<file path="config.mk">
export PLATFORM = asap7
export DESIGN_NAME = keypad_scanner
export DESIGN_NICKNAME = d
export VERILOG_FILES = /design/src/rtl/keypad_pkg.sv /design/src/rtl/kp_event_fifo.sv /design/src/rtl/keypad_scanner.sv
export SDC_FILE = /design/constraint.sdc
export NUM_CORES = 1
export LEC_CHECK = 0
export ABC_AREA = 0
export BUFFER_PORTS_ARGS = -buffer_cell BUFx2_ASAP7_75t_R
export CAP_MARGIN = 20
export CORE_MARGIN = 1.5
export CORE_UTILIZATION = 55
export CORNER = TC
export CTS_CLUSTER_SIZE = 20
export DETAILED_ROUTE_END_ITERATION = 10
export MAX_ROUTING_LAYER = M5
export PLACE_DENSITY = 0.88
export SKIP_CTS_REPAIR_TIMING = 1
export SYNTH_ARGS = -nofsm -noshare
export SYNTH_HDL_FRONTEND = slang
export SYNTH_SLANG_ARGS = --single-unit
export TNS_END_PERCENT = 10
</file>
<file path="constraint.sdc">
# times in ps, capacitances in fF
create_clock -name fpga_clk -period 510 [get_ports fpga_clk]
set_input_delay 0 -clock fpga_clk [delete_from_list [all_inputs] [get_ports fpga_clk]]
set_output_delay 0 -clock fpga_clk [all_outputs]
set_load 1 [all_outputs]
</file>
<file path="src/rtl/keypad_pkg.sv">
// Shared types, key legend and MMIO word layout for the keypad scanner.
// Latency: n/a (types and constants only).
// Backpressure: n/a.
package keypad_pkg;

    typedef enum logic [1:0] {
        IDLE        = 2'd0,
        DEB_PRESS   = 2'd1,
        HELD        = 2'd2,
        DEB_RELEASE = 2'd3
    } kp_state_t;

    // Indexed by snapshot code c*4+r, packed MSB-first (entry 15 listed first).
    // Column 3 = D C B A, column 2 = # 9 6 3, column 1 = 0 8 5 2, column 0 = * 7 4 1.
    localparam logic [15:0][3:0] KP_VALUE_MAP = {
        4'd13, 4'd12, 4'd11, 4'd10,
        4'd15, 4'd9,  4'd6,  4'd3,
        4'd0,  4'd8,  4'd5,  4'd2,
        4'd14, 4'd7,  4'd4,  4'd1
    };

    // key_data field positions
    localparam int KD_NONEMPTY_BIT = 31;
    localparam int KD_OVF_BIT      = 30;
    localparam int KD_COUNT_LSB    = 8;
    localparam int KD_VALUE_LSB    = 0;

    // Code of the lowest set bit; only meaningful when exactly one bit is set.
    function automatic logic [3:0] kp_first_code(input logic [15:0] snap);
        logic [3:0] code;
        code = 4'd0;
        for (int i = 15; i >= 0; i--) begin
            if (snap[i]) code = 4'(i);
        end
        return code;
    endfunction

endpackage

</file>
<file path="src/rtl/kp_event_fifo.sv">
// Key-event queue: ring of DEPTH entries with KEYPAD_FIFO_EN, else one holding register.
// Latency: enqueue/pop visible on head_val/count the cycle after the strobe.
// Backpressure: none; full+enq drops (ring) or overwrites (register) and sets sticky overflow.
module kp_event_fifo #(
    parameter int DEPTH = 4
) (
    input  logic       fpga_clk,
    input  logic       rst,
    input  logic       enq,
    input  logic [3:0] enq_val,
    input  logic       pop,
    output logic [3:0] head_val,
    output logic [2:0] count,
    output logic       overflow
);

    // The count field in key_data is three bits wide.
    if (DEPTH < 2 || DEPTH > 7) begin : g_depth_range
        $error("kp_event_fifo: DEPTH must be in 2..7");
    end

    logic pop_ok;
    logic full;

    assign pop_ok = pop && (count != 3'd0);

`ifdef KEYPAD_FIFO_EN
    logic [3:0] mem [8];
    logic [2:0] wr_ptr;
    logic [2:0] rd_ptr;
    logic       push_ok;

    function automatic logic [2:0] next_ptr(input logic [2:0] p);
        return (p == 3'(DEPTH - 1)) ? 3'd0 : p + 3'd1;
    endfunction

    // A simultaneous pop frees a slot, so a full queue still accepts the push.
    assign full    = (count == 3'(DEPTH));
    assign push_ok = enq && (!full || pop_ok);

    // Storage needs no reset: count gates every read.
    always_ff @(posedge fpga_clk) begin
        if (push_ok) mem[wr_ptr] <= enq_val;
    end

    // Pointers, occupancy and sticky overflow.
    always_ff @(posedge fpga_clk or posedge rst) begin
        if (rst) begin
            wr_ptr   <= 3'd0;
            rd_ptr   <= 3'd0;
            count    <= 3'd0;
            overflow <= 1'b0;
        end else begin
            if (push_ok) wr_ptr <= next_ptr(wr_ptr);
            if (pop_ok)  rd_ptr <= next_ptr(rd_ptr);
            count <= count + {2'b00, push_ok} - {2'b00, pop_ok};
            if (pop_ok)           overflow <= 1'b0;
            else if (enq && full) overflow <= 1'b1;
        end
    end

    assign head_val = (count != 3'd0) ? mem[rd_ptr] : 4'd0;
`else
    logic [3:0] hold_val;

    assign full = (count != 3'd0);

    // Newest event always wins the single slot; losing an unread one is flagged.
    always_ff @(posedge fpga_clk or posedge rst) begin
        if (rst) begin
            hold_val <= 4'd0;
            count    <= 3'd0;
            overflow <= 1'b0;
        end else begin
            if (enq) begin
                hold_val <= enq_val;
                count    <= 3'd1;
            end else if (pop_ok) begin
                count    <= 3'd0;
            end
            if (pop_ok)           overflow <= 1'b0;
            else if (enq && full) overflow <= 1'b1;
        end
    end

    assign head_val = full ? hold_val : 4'd0;
`endif

endmodule

</file>
<file path="src/rtl/keypad_scanner.sv">
// 4x4 keypad scan, ghost-rejecting debounce and event queue for the MMIO keypad word (KEYPAD_FIFO_EN selects ring queue).
// Latency: enqueue one cycle after the deciding snapshot completes, key_data one cycle after that.
// Backpressure: none; pop is a strobe, a full queue drops or overwrites and sets overflow.
module keypad_scanner #(
    parameter int SCAN_PERIOD_CYC = 100000,
    parameter int DEBOUNCE_SCANS  = 20,
    parameter int FIFO_DEPTH      = 4
) (
    input  logic        fpga_clk,
    input  logic        rst,
    input  logic [3:0]  row_in,
    output logic [3:0]  col_out,
    input  logic        pop,
    output logic [31:0] key_data,
    output logic        key_pressed
);
    import keypad_pkg::*;

    localparam int CYC_W = $clog2(SCAN_PERIOD_CYC);
    localparam int DEB_W = $clog2(DEBOUNCE_SCANS + 1);
    localparam logic [CYC_W-1:0] DWELL_LAST = CYC_W'(SCAN_PERIOD_CYC - 1);
    localparam logic [DEB_W-1:0] DEB_LAST   = DEB_W'(DEBOUNCE_SCANS - 1);

    logic [3:0]       row_meta;
    logic [3:0]       row_sync;
    logic [CYC_W-1:0] dwell_cnt;
    logic [1:0]       col_idx;
    logic [11:0]      snap_acc;
    logic [15:0]      snap;
    logic             snap_vld;
    logic             snap_none;
    logic             snap_single;
    logic [3:0]       snap_code;
    kp_state_t        state;
    kp_state_t        state_nxt;
    logic [DEB_W-1:0] deb_cnt;
    logic [DEB_W-1:0] deb_cnt_nxt;
    logic [3:0]       cand;
    logic [3:0]       cand_nxt;
    logic             enq;
    logic [3:0]       q_head;
    logic [2:0]       q_count;
    logic             q_ovf;
    logic [31:0]      kd_nxt;

    assign col_out = ~(4'b0001 << col_idx);

    // Two-flop synchronizer; idle rows read as pulled-up.
    always_ff @(posedge fpga_clk or posedge rst) begin
        if (rst) begin
            row_meta <= 4'hF;
            row_sync <= 4'hF;
        end else begin
            row_meta <= row_in;
            row_sync <= row_meta;
        end
    end

    // Column dwell; rows sampled on the last dwell cycle and shifted in so column 0 lands at bits 3:0.
    always_ff @(posedge fpga_clk or posedge rst) begin
        if (rst) begin
            dwell_cnt <= '0;
            col_idx   <= 2'd0;
            snap_acc  <= 12'd0;
            snap      <= 16'd0;
            snap_vld  <= 1'b0;
        end else begin
            snap_vld <= 1'b0;
            if (dwell_cnt == DWELL_LAST) begin
                dwell_cnt <= '0;
                col_idx   <= col_idx + 2'd1;
                snap_acc  <= {~row_sync, snap_acc[11:4]};
                if (col_idx == 2'd3) begin
                    snap     <= {~row_sync, snap_acc};
                    snap_vld <= 1'b1;
                end
            end else begin
                dwell_cnt <= dwell_cnt + 1'b1;
            end
        end
    end

    assign snap_none   = (snap == 16'd0);
    assign snap_single = !snap_none && ((snap & (snap - 16'd1)) == 16'd0);
    assign snap_code   = kp_first_code(snap);

    // Debounce decision, evaluated once per completed scan; multi-key snapshots never qualify.
    always_comb begin
        state_nxt   = state;
        deb_cnt_nxt = deb_cnt;
        cand_nxt    = cand;
        enq         = 1'b0;
        if (snap_vld) begin
            case (state)
                IDLE: begin
                    if (snap_single) begin
                        state_nxt   = DEB_PRESS;
                        cand_nxt    = snap_code;
                        deb_cnt_nxt = DEB_W'(1);
                    end
                end
                DEB_PRESS: begin
                    if (snap_single && snap_code == cand) begin
                        if (deb_cnt == DEB_LAST) begin
                            enq         = 1'b1;
                            state_nxt   = HELD;
                            deb_cnt_nxt = '0;
                        end else begin
                            deb_cnt_nxt = deb_cnt + 1'b1;
                        end
                    end else begin
                        state_nxt   = IDLE;
                        deb_cnt_nxt = '0;
                    end
                end
                HELD: begin
                    if (snap_none) begin
                        state_nxt   = DEB_RELEASE;
                        deb_cnt_nxt = DEB_W'(1);
                    end
                end
                default: begin
                    if (snap_none) begin
                        if (deb_cnt == DEB_LAST) begin
                            state_nxt   = IDLE;
                            deb_cnt_nxt = '0;
                        end else begin
                            deb_cnt_nxt = deb_cnt + 1'b1;
                        end
                    end else begin
                        state_nxt   = HELD;
                        deb_cnt_nxt = '0;
                    end
                end
            endcase
        end
    end

    // Debounce state and the held-key indicator.
    always_ff @(posedge fpga_clk or posedge rst) begin
        if (rst) begin
            state       <= IDLE;
            deb_cnt     <= '0;
            cand        <= 4'd0;
            key_pressed <= 1'b0;
        end else begin
            state       <= state_nxt;
            deb_cnt     <= deb_cnt_nxt;
            cand        <= cand_nxt;
            key_pressed <= (state_nxt == HELD) || (state_nxt == DEB_RELEASE);
        end
    end

    kp_event_fifo #(
        .DEPTH(FIFO_DEPTH)
    ) u_fifo (
        .fpga_clk(fpga_clk),
        .rst     (rst),
        .enq     (enq),
        .enq_val (KP_VALUE_MAP[cand]),
        .pop     (pop),
        .head_val(q_head),
        .count   (q_count),
        .overflow(q_ovf)
    );

    // Assemble the MMIO word; unused bits stay zero.
    always_comb begin
        kd_nxt                            = 32'd0;
        kd_nxt[KD_NONEMPTY_BIT]           = (q_count != 3'd0);
        kd_nxt[KD_OVF_BIT]                = q_ovf;
        kd_nxt[KD_COUNT_LSB +: 3]         = q_count;
        kd_nxt[KD_VALUE_LSB +: 4]         = q_head;
    end

    // Registered MMIO word.
    always_ff @(posedge fpga_clk or posedge rst) begin
        if (rst) key_data <= 32'd0;
        else     key_data <= kd_nxt;
    end

endmodule

</file>
==> out/qor.yml, run 1 <==
gr-usage-m3_pct: 14.8
synth_area_sq_um: 61.6
drv_cap: 0
async_flop_share_pct: 100
min_path_type: "in2async"
min_period_ps: 454
critPathMaxFanout: 12
peakVddDrop_uv: 1470
yosys_warnings: 1
slew_viol_final: 0
synth_seq_area_share_pct: 48.6
post-route-period-util_pct: 89.0
endpoint_kind: "flop"
layout_common_cells: "DFFASRHQNx1 (79), TIEHIx1 (79), BUFx2 (57)"
nets: 552
first_iter_violations: 144
cts_buffer_depth: 2
status: "complete, no violations"
ys_top_cells_by_area: "DFFASRHQNx1 (49%), OA21x2 (5.5%), NAND2x1 (5.1%)"
setup_violations: 0
wire_per_inst_um: 1.64
via_per_inst: 6.31
cp-startpoint: "snap[2]"
synth-seq-cells: 79
drt-total-wl_um: 1030
clock_sinks: 79
route.m3.wl_um: 568
crit_path_start_kind: "flop"
grtUsageTotal_pct: 8.88
synth.distinct_cells: 36
path_clk_slew_ps: 42
syn_area_per_cell_sq_um: 0.145
dieHeight_um: 13.6
grt_max_degree: 51
die_area_sq_um: 184
cts_tree: "built"
grt_pass1_wl_um: 1650
rrSetupSlack_ps: 56
start_util_pct: 57.0
area_growth_syn_to_layout_pct: 13.8
rsz0062_at_grt: "no"
drive_gt1_share_pct: 30.4
rows: 38
required_ps: 561
htree_levels: 3
grt_use_m2_pct: 14.5
synth_top_cell_by_area: "DFFASRHQNx1"
tightest_slew_ps: 146
hold_viol: 0
ys.flop_type: "DFFASRHQNx1"
crit_type: "reg2reg"
gr-max-usage-layer: "M3"
worst_slack_ps: 56.3
place.gp.congestion: 0.597
ios: 44
synthCells: 424
final_antenna_net_count: 0
cts_made_buffers: 9
synth_top_cell_area_share_pct: 48.6
wl_m2_um: 355
dpl.hpwl_um: 758
endpoint: "deb_cnt[4]"
pre_cts_ws_ps: 69.8
p_total_w: 0.000218
clk_latency_ps: 68
grt_pass1_vias: 3644
antennaDiodeCount: 0
skew_ps: 7.16
core_sq_um: 108
die-width_um: 13.6
drt-pass1-iter-count: 4
rr_startpoint: "snap[2]"
fmax_ghz: 2.20
wl_m4_um: 67
m4_usage_pct: 1.52
total_leakage_power_nw: 55.0
setup_tns_ps: 0
cts-root-buf: "BUFx2"
dr_total_vias: 3948
cellPowerDensity_nw_per_um2: 3110
relSlewSlack_pct: 54.4
regToRegEndpoint: "deb_cnt[4]"
arrival_ps: 505
route.detailed.drc: 0
grt_overflow: 0
place.port_buffers: 18
worstRegToRegCells: 8
metrics by stage:
stage | hold slack (ps) | util (%) | cells | instance area [sq um]
finish | 9.20 | 64.9 | 626 | 70.1
global route | 3.42 | 64.9 | 626 | 70.1
CTS | -77.8 | 62.9 | 596 | 67.9
detailed placement | 5.51 | 61.6 | 580 | 66.6
global placement | 5.42 | 61.6 | 580 | 66.6
floorplan | -10.4 | - | 526 | 66.0
cell usage after synthesis (2+ instances only):
cell,count
AOI21x1,9
AO32x1,5
DFFASRHQNx1,79
AND5x1,4
XOR2x2,10
XNOR2x2,5
NAND3x1,2
OR5x1,4
INVx1,46
NOR2x1,11
AO22x1,2
AND3x1,22
OA211x2,7
OA21x2,33
AND4x1,10
BUFx6f,2
OR2x2,18
NAND2x1,36
OAI21x1,10
OR4x1,3
OR3x1,11
BUFx2,40
AND2x2,21
AO21x1,21
OA22x2,2
kinds of logic after synthesis:
| kind of cell | count (synthesis) | share of synthesized area (%) |
|---|---|---|
| AND/OR/NAND/NOR | 144 | 21.6 |
| AO/OA/AOI/OAI | 95 | 17.0 |
| buffers and inverters | 88 | 8.48 |
| flip-flops | 79 | 48.6 |
| XOR/XNOR | 16 | 4.19 |
| other | 2 | 0.142 |
flip-flops by register name, indices dropped and copies added (netlist names):
register	cells
cand	4
snap_vld	1
row_meta	4
row_sync	4
snap_acc	12
deb_cnt	5
state	1
u_fifo.overflow	1
snap	16
u_fifo.count	1
key_pressed	1
dwell_cnt	17
u_fifo.hold_val	4
key_data	6
col_idx	2
worst min path at each step:
stage	from	end
floorplan	row_in[0]	row_meta[0]
global placement	row_in[1]	row_meta[1]
detailed placement	row_in[2]	row_meta[2]
CTS	row_in[2]	row_meta[2]
global route	row_in[2]	row_meta[2]
finish	rst	row_sync[0]
area by class of cell:
| cell class | count | area, sq um |
|---|---|---|
| Clock buffer | 10 | 0.831 |
| Clock inverter | 6 | 0.539 |
| Fill cell | 574 | 37.9 |
| Inverter | 46 | 2.03 |
| Multi-Input combinational cell | 255 | 26.3 |
| Sequential cell | 79 | 29.9 |
| Tap cell | 76 | 2.22 |
| Tie cell | 104 | 4.55 |
| Timing Repair Buffer | 50 | 3.67 |
where the power goes:
group	leakage (nW)	switching, W	internal [W]
Clock	1.49	0.0000678	0.0000307
Combinational	42.0	0.0000106	0.00000368
Sequential	11.6	0.000000449	0.000105
layer usage:
layer / part of all wire [%] / vias up
M4: 6.5 / 41
M1: - / 1532
M2: 35 / 2191
M3: 55 / 184
M7: 0 / -
M6: 0 / 0
M5: 3.4 / 0
worst max-delay path: stages (launching register included):
cell         delay (ps)
DFFASRHQNx1          94
AND4x1               74
AND4x1               53
OA211x2              31
AND5x1               45
OAI21x1              25
OR5x1                58
XOR2x2               39
AND2x4               18
(Power assumes the default switching activity.)
==> run 2, diff against run 1 <==
--- a/config.mk
+++ b/config.mk
@@ -8,6 +8,7 @@
 export ABC_AREA = 0
 export BUFFER_PORTS_ARGS = -buffer_cell BUFx2_ASAP7_75t_R
 export CAP_MARGIN = 20
+export CORE_ASPECT_RATIO = 0.6
 export CORE_MARGIN = 1.5
 export CORE_UTILIZATION = 55
 export CORNER = TC
==> out/qor.yml, run 2 (synthesis results as in run 1) <==
status: "complete, no violations"  # unchanged
top_register: "dwell_cnt"  # unchanged
area_growth_syn_to_layout_pct: 13.4  # was 13.8%
cts_made_buffers: 9  # unchanged
setup_tns_ps: 0  # unchanged
postPlaceCellArea_sq_um: 66.1  # was 66.6 sq um
grt_use_m2_pct: 17.8  # was 14.5%
place.port_buffers: 18  # unchanged
rows: 29  # was 38
drt-total-wl_um: 1070  # was 1030 um
drv_cap: 0  # unchanged
worst_path_most_repeated_cell: "AND4x1"  # unchanged
setup_violations: 0  # unchanged
grt_max_degree: 63  # was 51
via_per_inst: 6.83  # was 6.31
min_period_ps: 452  # was 454 ps
slowest_delay_ps: 89  # was 94 ps
crit_buf_inv: 0  # unchanged
cellPowerDensity_nw_per_um2: 3400  # was 3110 nW/um^2
antennaDiodeCount: 0  # unchanged
cts_buffer_depth: 2  # unchanged
die_area_sq_um: 187  # was 184 sq um
clk_latency_ps: 66  # was 68 ps
start_util_pct: 57.8  # was 57.0%
wire_per_inst_um: 1.76  # was 1.64 um
cts-root-buf: "BUFx4"  # was BUFx2
dieHeight_um: 11.2  # was 13.6 um
grtUsageTotal_pct: 9.07  # was 8.88%
grt_pass1_vias: 3596  # was 3644
fill_cells: 548  # was 574
cts_tree: "built"  # unchanged
critPathMaxFanout: 12  # unchanged
ios: 44  # unchanged
gr-usage-m3_pct: 12.2  # was 14.8%
pre_cts_ws_ps: 68.4  # was 69.8 ps
core_sq_um: 107  # was 108 sq um
htree_levels: 3  # unchanged
top_regs: "dwell_cnt: 17 flops, snap: 16 flops, snap_acc: 12 flops"  # unchanged
arrival_ps: 501  # was 505 ps
critPathTopFamily: "simple AND/OR/NAND/NOR gates"  # unchanged
final_antenna_net_count: 0  # unchanged
m4_usage_pct: 2.51  # was 1.52%
crit_chain: "AND4x1, AND4x1, OA211x2, AND5x1, OAI21x1, OR5x1, XOR2x2, AND2x4"  # unchanged
dpl.hpwl_um: 786  # was 758 um
total_leakage_power_nw: 55.7  # was 55.0 nW
die-width_um: 16.7  # was 13.6 um
largest_reg_flops: 17  # unchanged
crit_type: "reg2reg"  # unchanged
path_clk_slew_ps: 25  # was 42 ps
stdcell_area_sq_um: 69.9  # was 70.1 sq um
rsz0062_at_grt: "no"  # unchanged
gr-max-usage-layer: "M2"  # was M3
skew_ps: 5.40  # was 7.16 ps
drive_gt1_share_pct: 30.1  # was 30.4%
required_ps: 559  # was 561 ps
endpoint_kind: "flop"  # unchanged
relSlewSlack_pct: 35.1  # was 54.4%
tightest_slew_ps: 208  # was 146 ps
min_path_type: "in2reg"  # was in2async
crit_path_start_kind: "flop"  # unchanged
drt-pass1-iter-count: 3  # was 4
worst_slack_ps: 58.0  # was 56.3 ps
crit_slowest_cell: "DFFASRHQNx1"  # unchanged
route.detailed.drc: 0  # unchanged
dr_total_vias: 4140  # was 3948
peakVddDrop_uv: 1590  # was 1470 uV
fmax_ghz: 2.21  # was 2.20 GHz
layout_common_cells: "DFFASRHQNx1 (79), TIEHIx1 (79), INVx1 (45), BUFx2 (45), NAND2x1 (36)"  # was DFFASRHQNx1 (79), TIEHIx1 (79), BUFx2 (57)
clock_sinks: 79  # unchanged
nets: 550  # was 552
first_iter_violations: 91  # was 144
slew_viol_final: 0  # unchanged
place.gp.congestion: 0.675  # was 0.597
grt_overflow: 0  # unchanged
post-route-period-util_pct: 88.6  # was 89.0%
hold_viol: 0  # unchanged
grt_pass1_wl_um: 1700  # was 1650 um
-- run 2: cell type report --
| cell class | instances | area, sq um | area share (%) |
|---|---|---|---|
| inverters | 46 | 2.03 | 2.90 |
| flip-flops and latches | 79 | 29.9 | 42.9 |
| tie cells | 104 | 4.55 | 6.51 |
| clock buffers | 11 | 1.27 | 1.82 |
| multi-input cells | 255 | 26.3 | 37.7 |
| repair buffers | 48 | 3.54 | 5.07 |
| well taps | 58 | 1.69 | 2.42 |
| clock inverters | 5 | 0.496 | 0.710 |
-- run 2: worst paths after layout --
path | start | to | slack, ps | cells past startpoint
max in group asynchronous | rst | row_sync[1] | 392 | 6
worst min-delay path | pop | u_fifo.count[0] | 10 | 6
worst max register to register | snap[2] | deb_cnt[4] | 58 | 8
min in group asynchronous | rst | snap_acc[5] | 16 | 6
worst max-delay path | snap[2] | deb_cnt[4] | 58 | 8
worst min register to register | row_meta[0] | row_sync[0] | 47 | 1
-- run 2: where the power goes --
part	switching [W]	internal, W	leakage [nW]	total (W)
Sequential	0.000000493	0.000105	11.6	0.000106
Combinational	0.0000105	0.00000350	41.9	0.0000140
Clock	0.0000672	0.0000506	2.17	0.000118
Total	0.0000782	0.000160	55.7	0.000238
-- run 2: routing by layer --
metal  vias to the layer above  wire [um]
M7                           -          0
M1                        1529          -
M2                        2291        423
M5                           0         24
M4                          29        137
M6                           0          0
M3                         291        480
-- run 2: worst reg2reg max path, delay by kind of cell (launching register included) --
family / cells / stage delay [ps]
xor gates and xnor gates: 1 / 38
DFF: 1 / 89
and+or+nand+nor: 5 / 252
AOI/OAI and AO/OA: 2 / 57
-- run 2: through the flow --
| stage | power, W | cells | utilization [%] | hold WS, ps |
|---|---|---|---|---|
| floorplan | 0.000121 | 526 | - | -10.4 |
| global placement | 0.000119 | 563 | 62.1 | 5.54 |
| detailed placement | 0.000120 | 563 | 62.1 | 5.49 |
| CTS | 0.000235 | 579 | 63.7 | -68.9 |
| global route | 0.000246 | 606 | 65.6 | 8.00 |
| finish | 0.000238 | 606 | 65.6 | 9.50 |
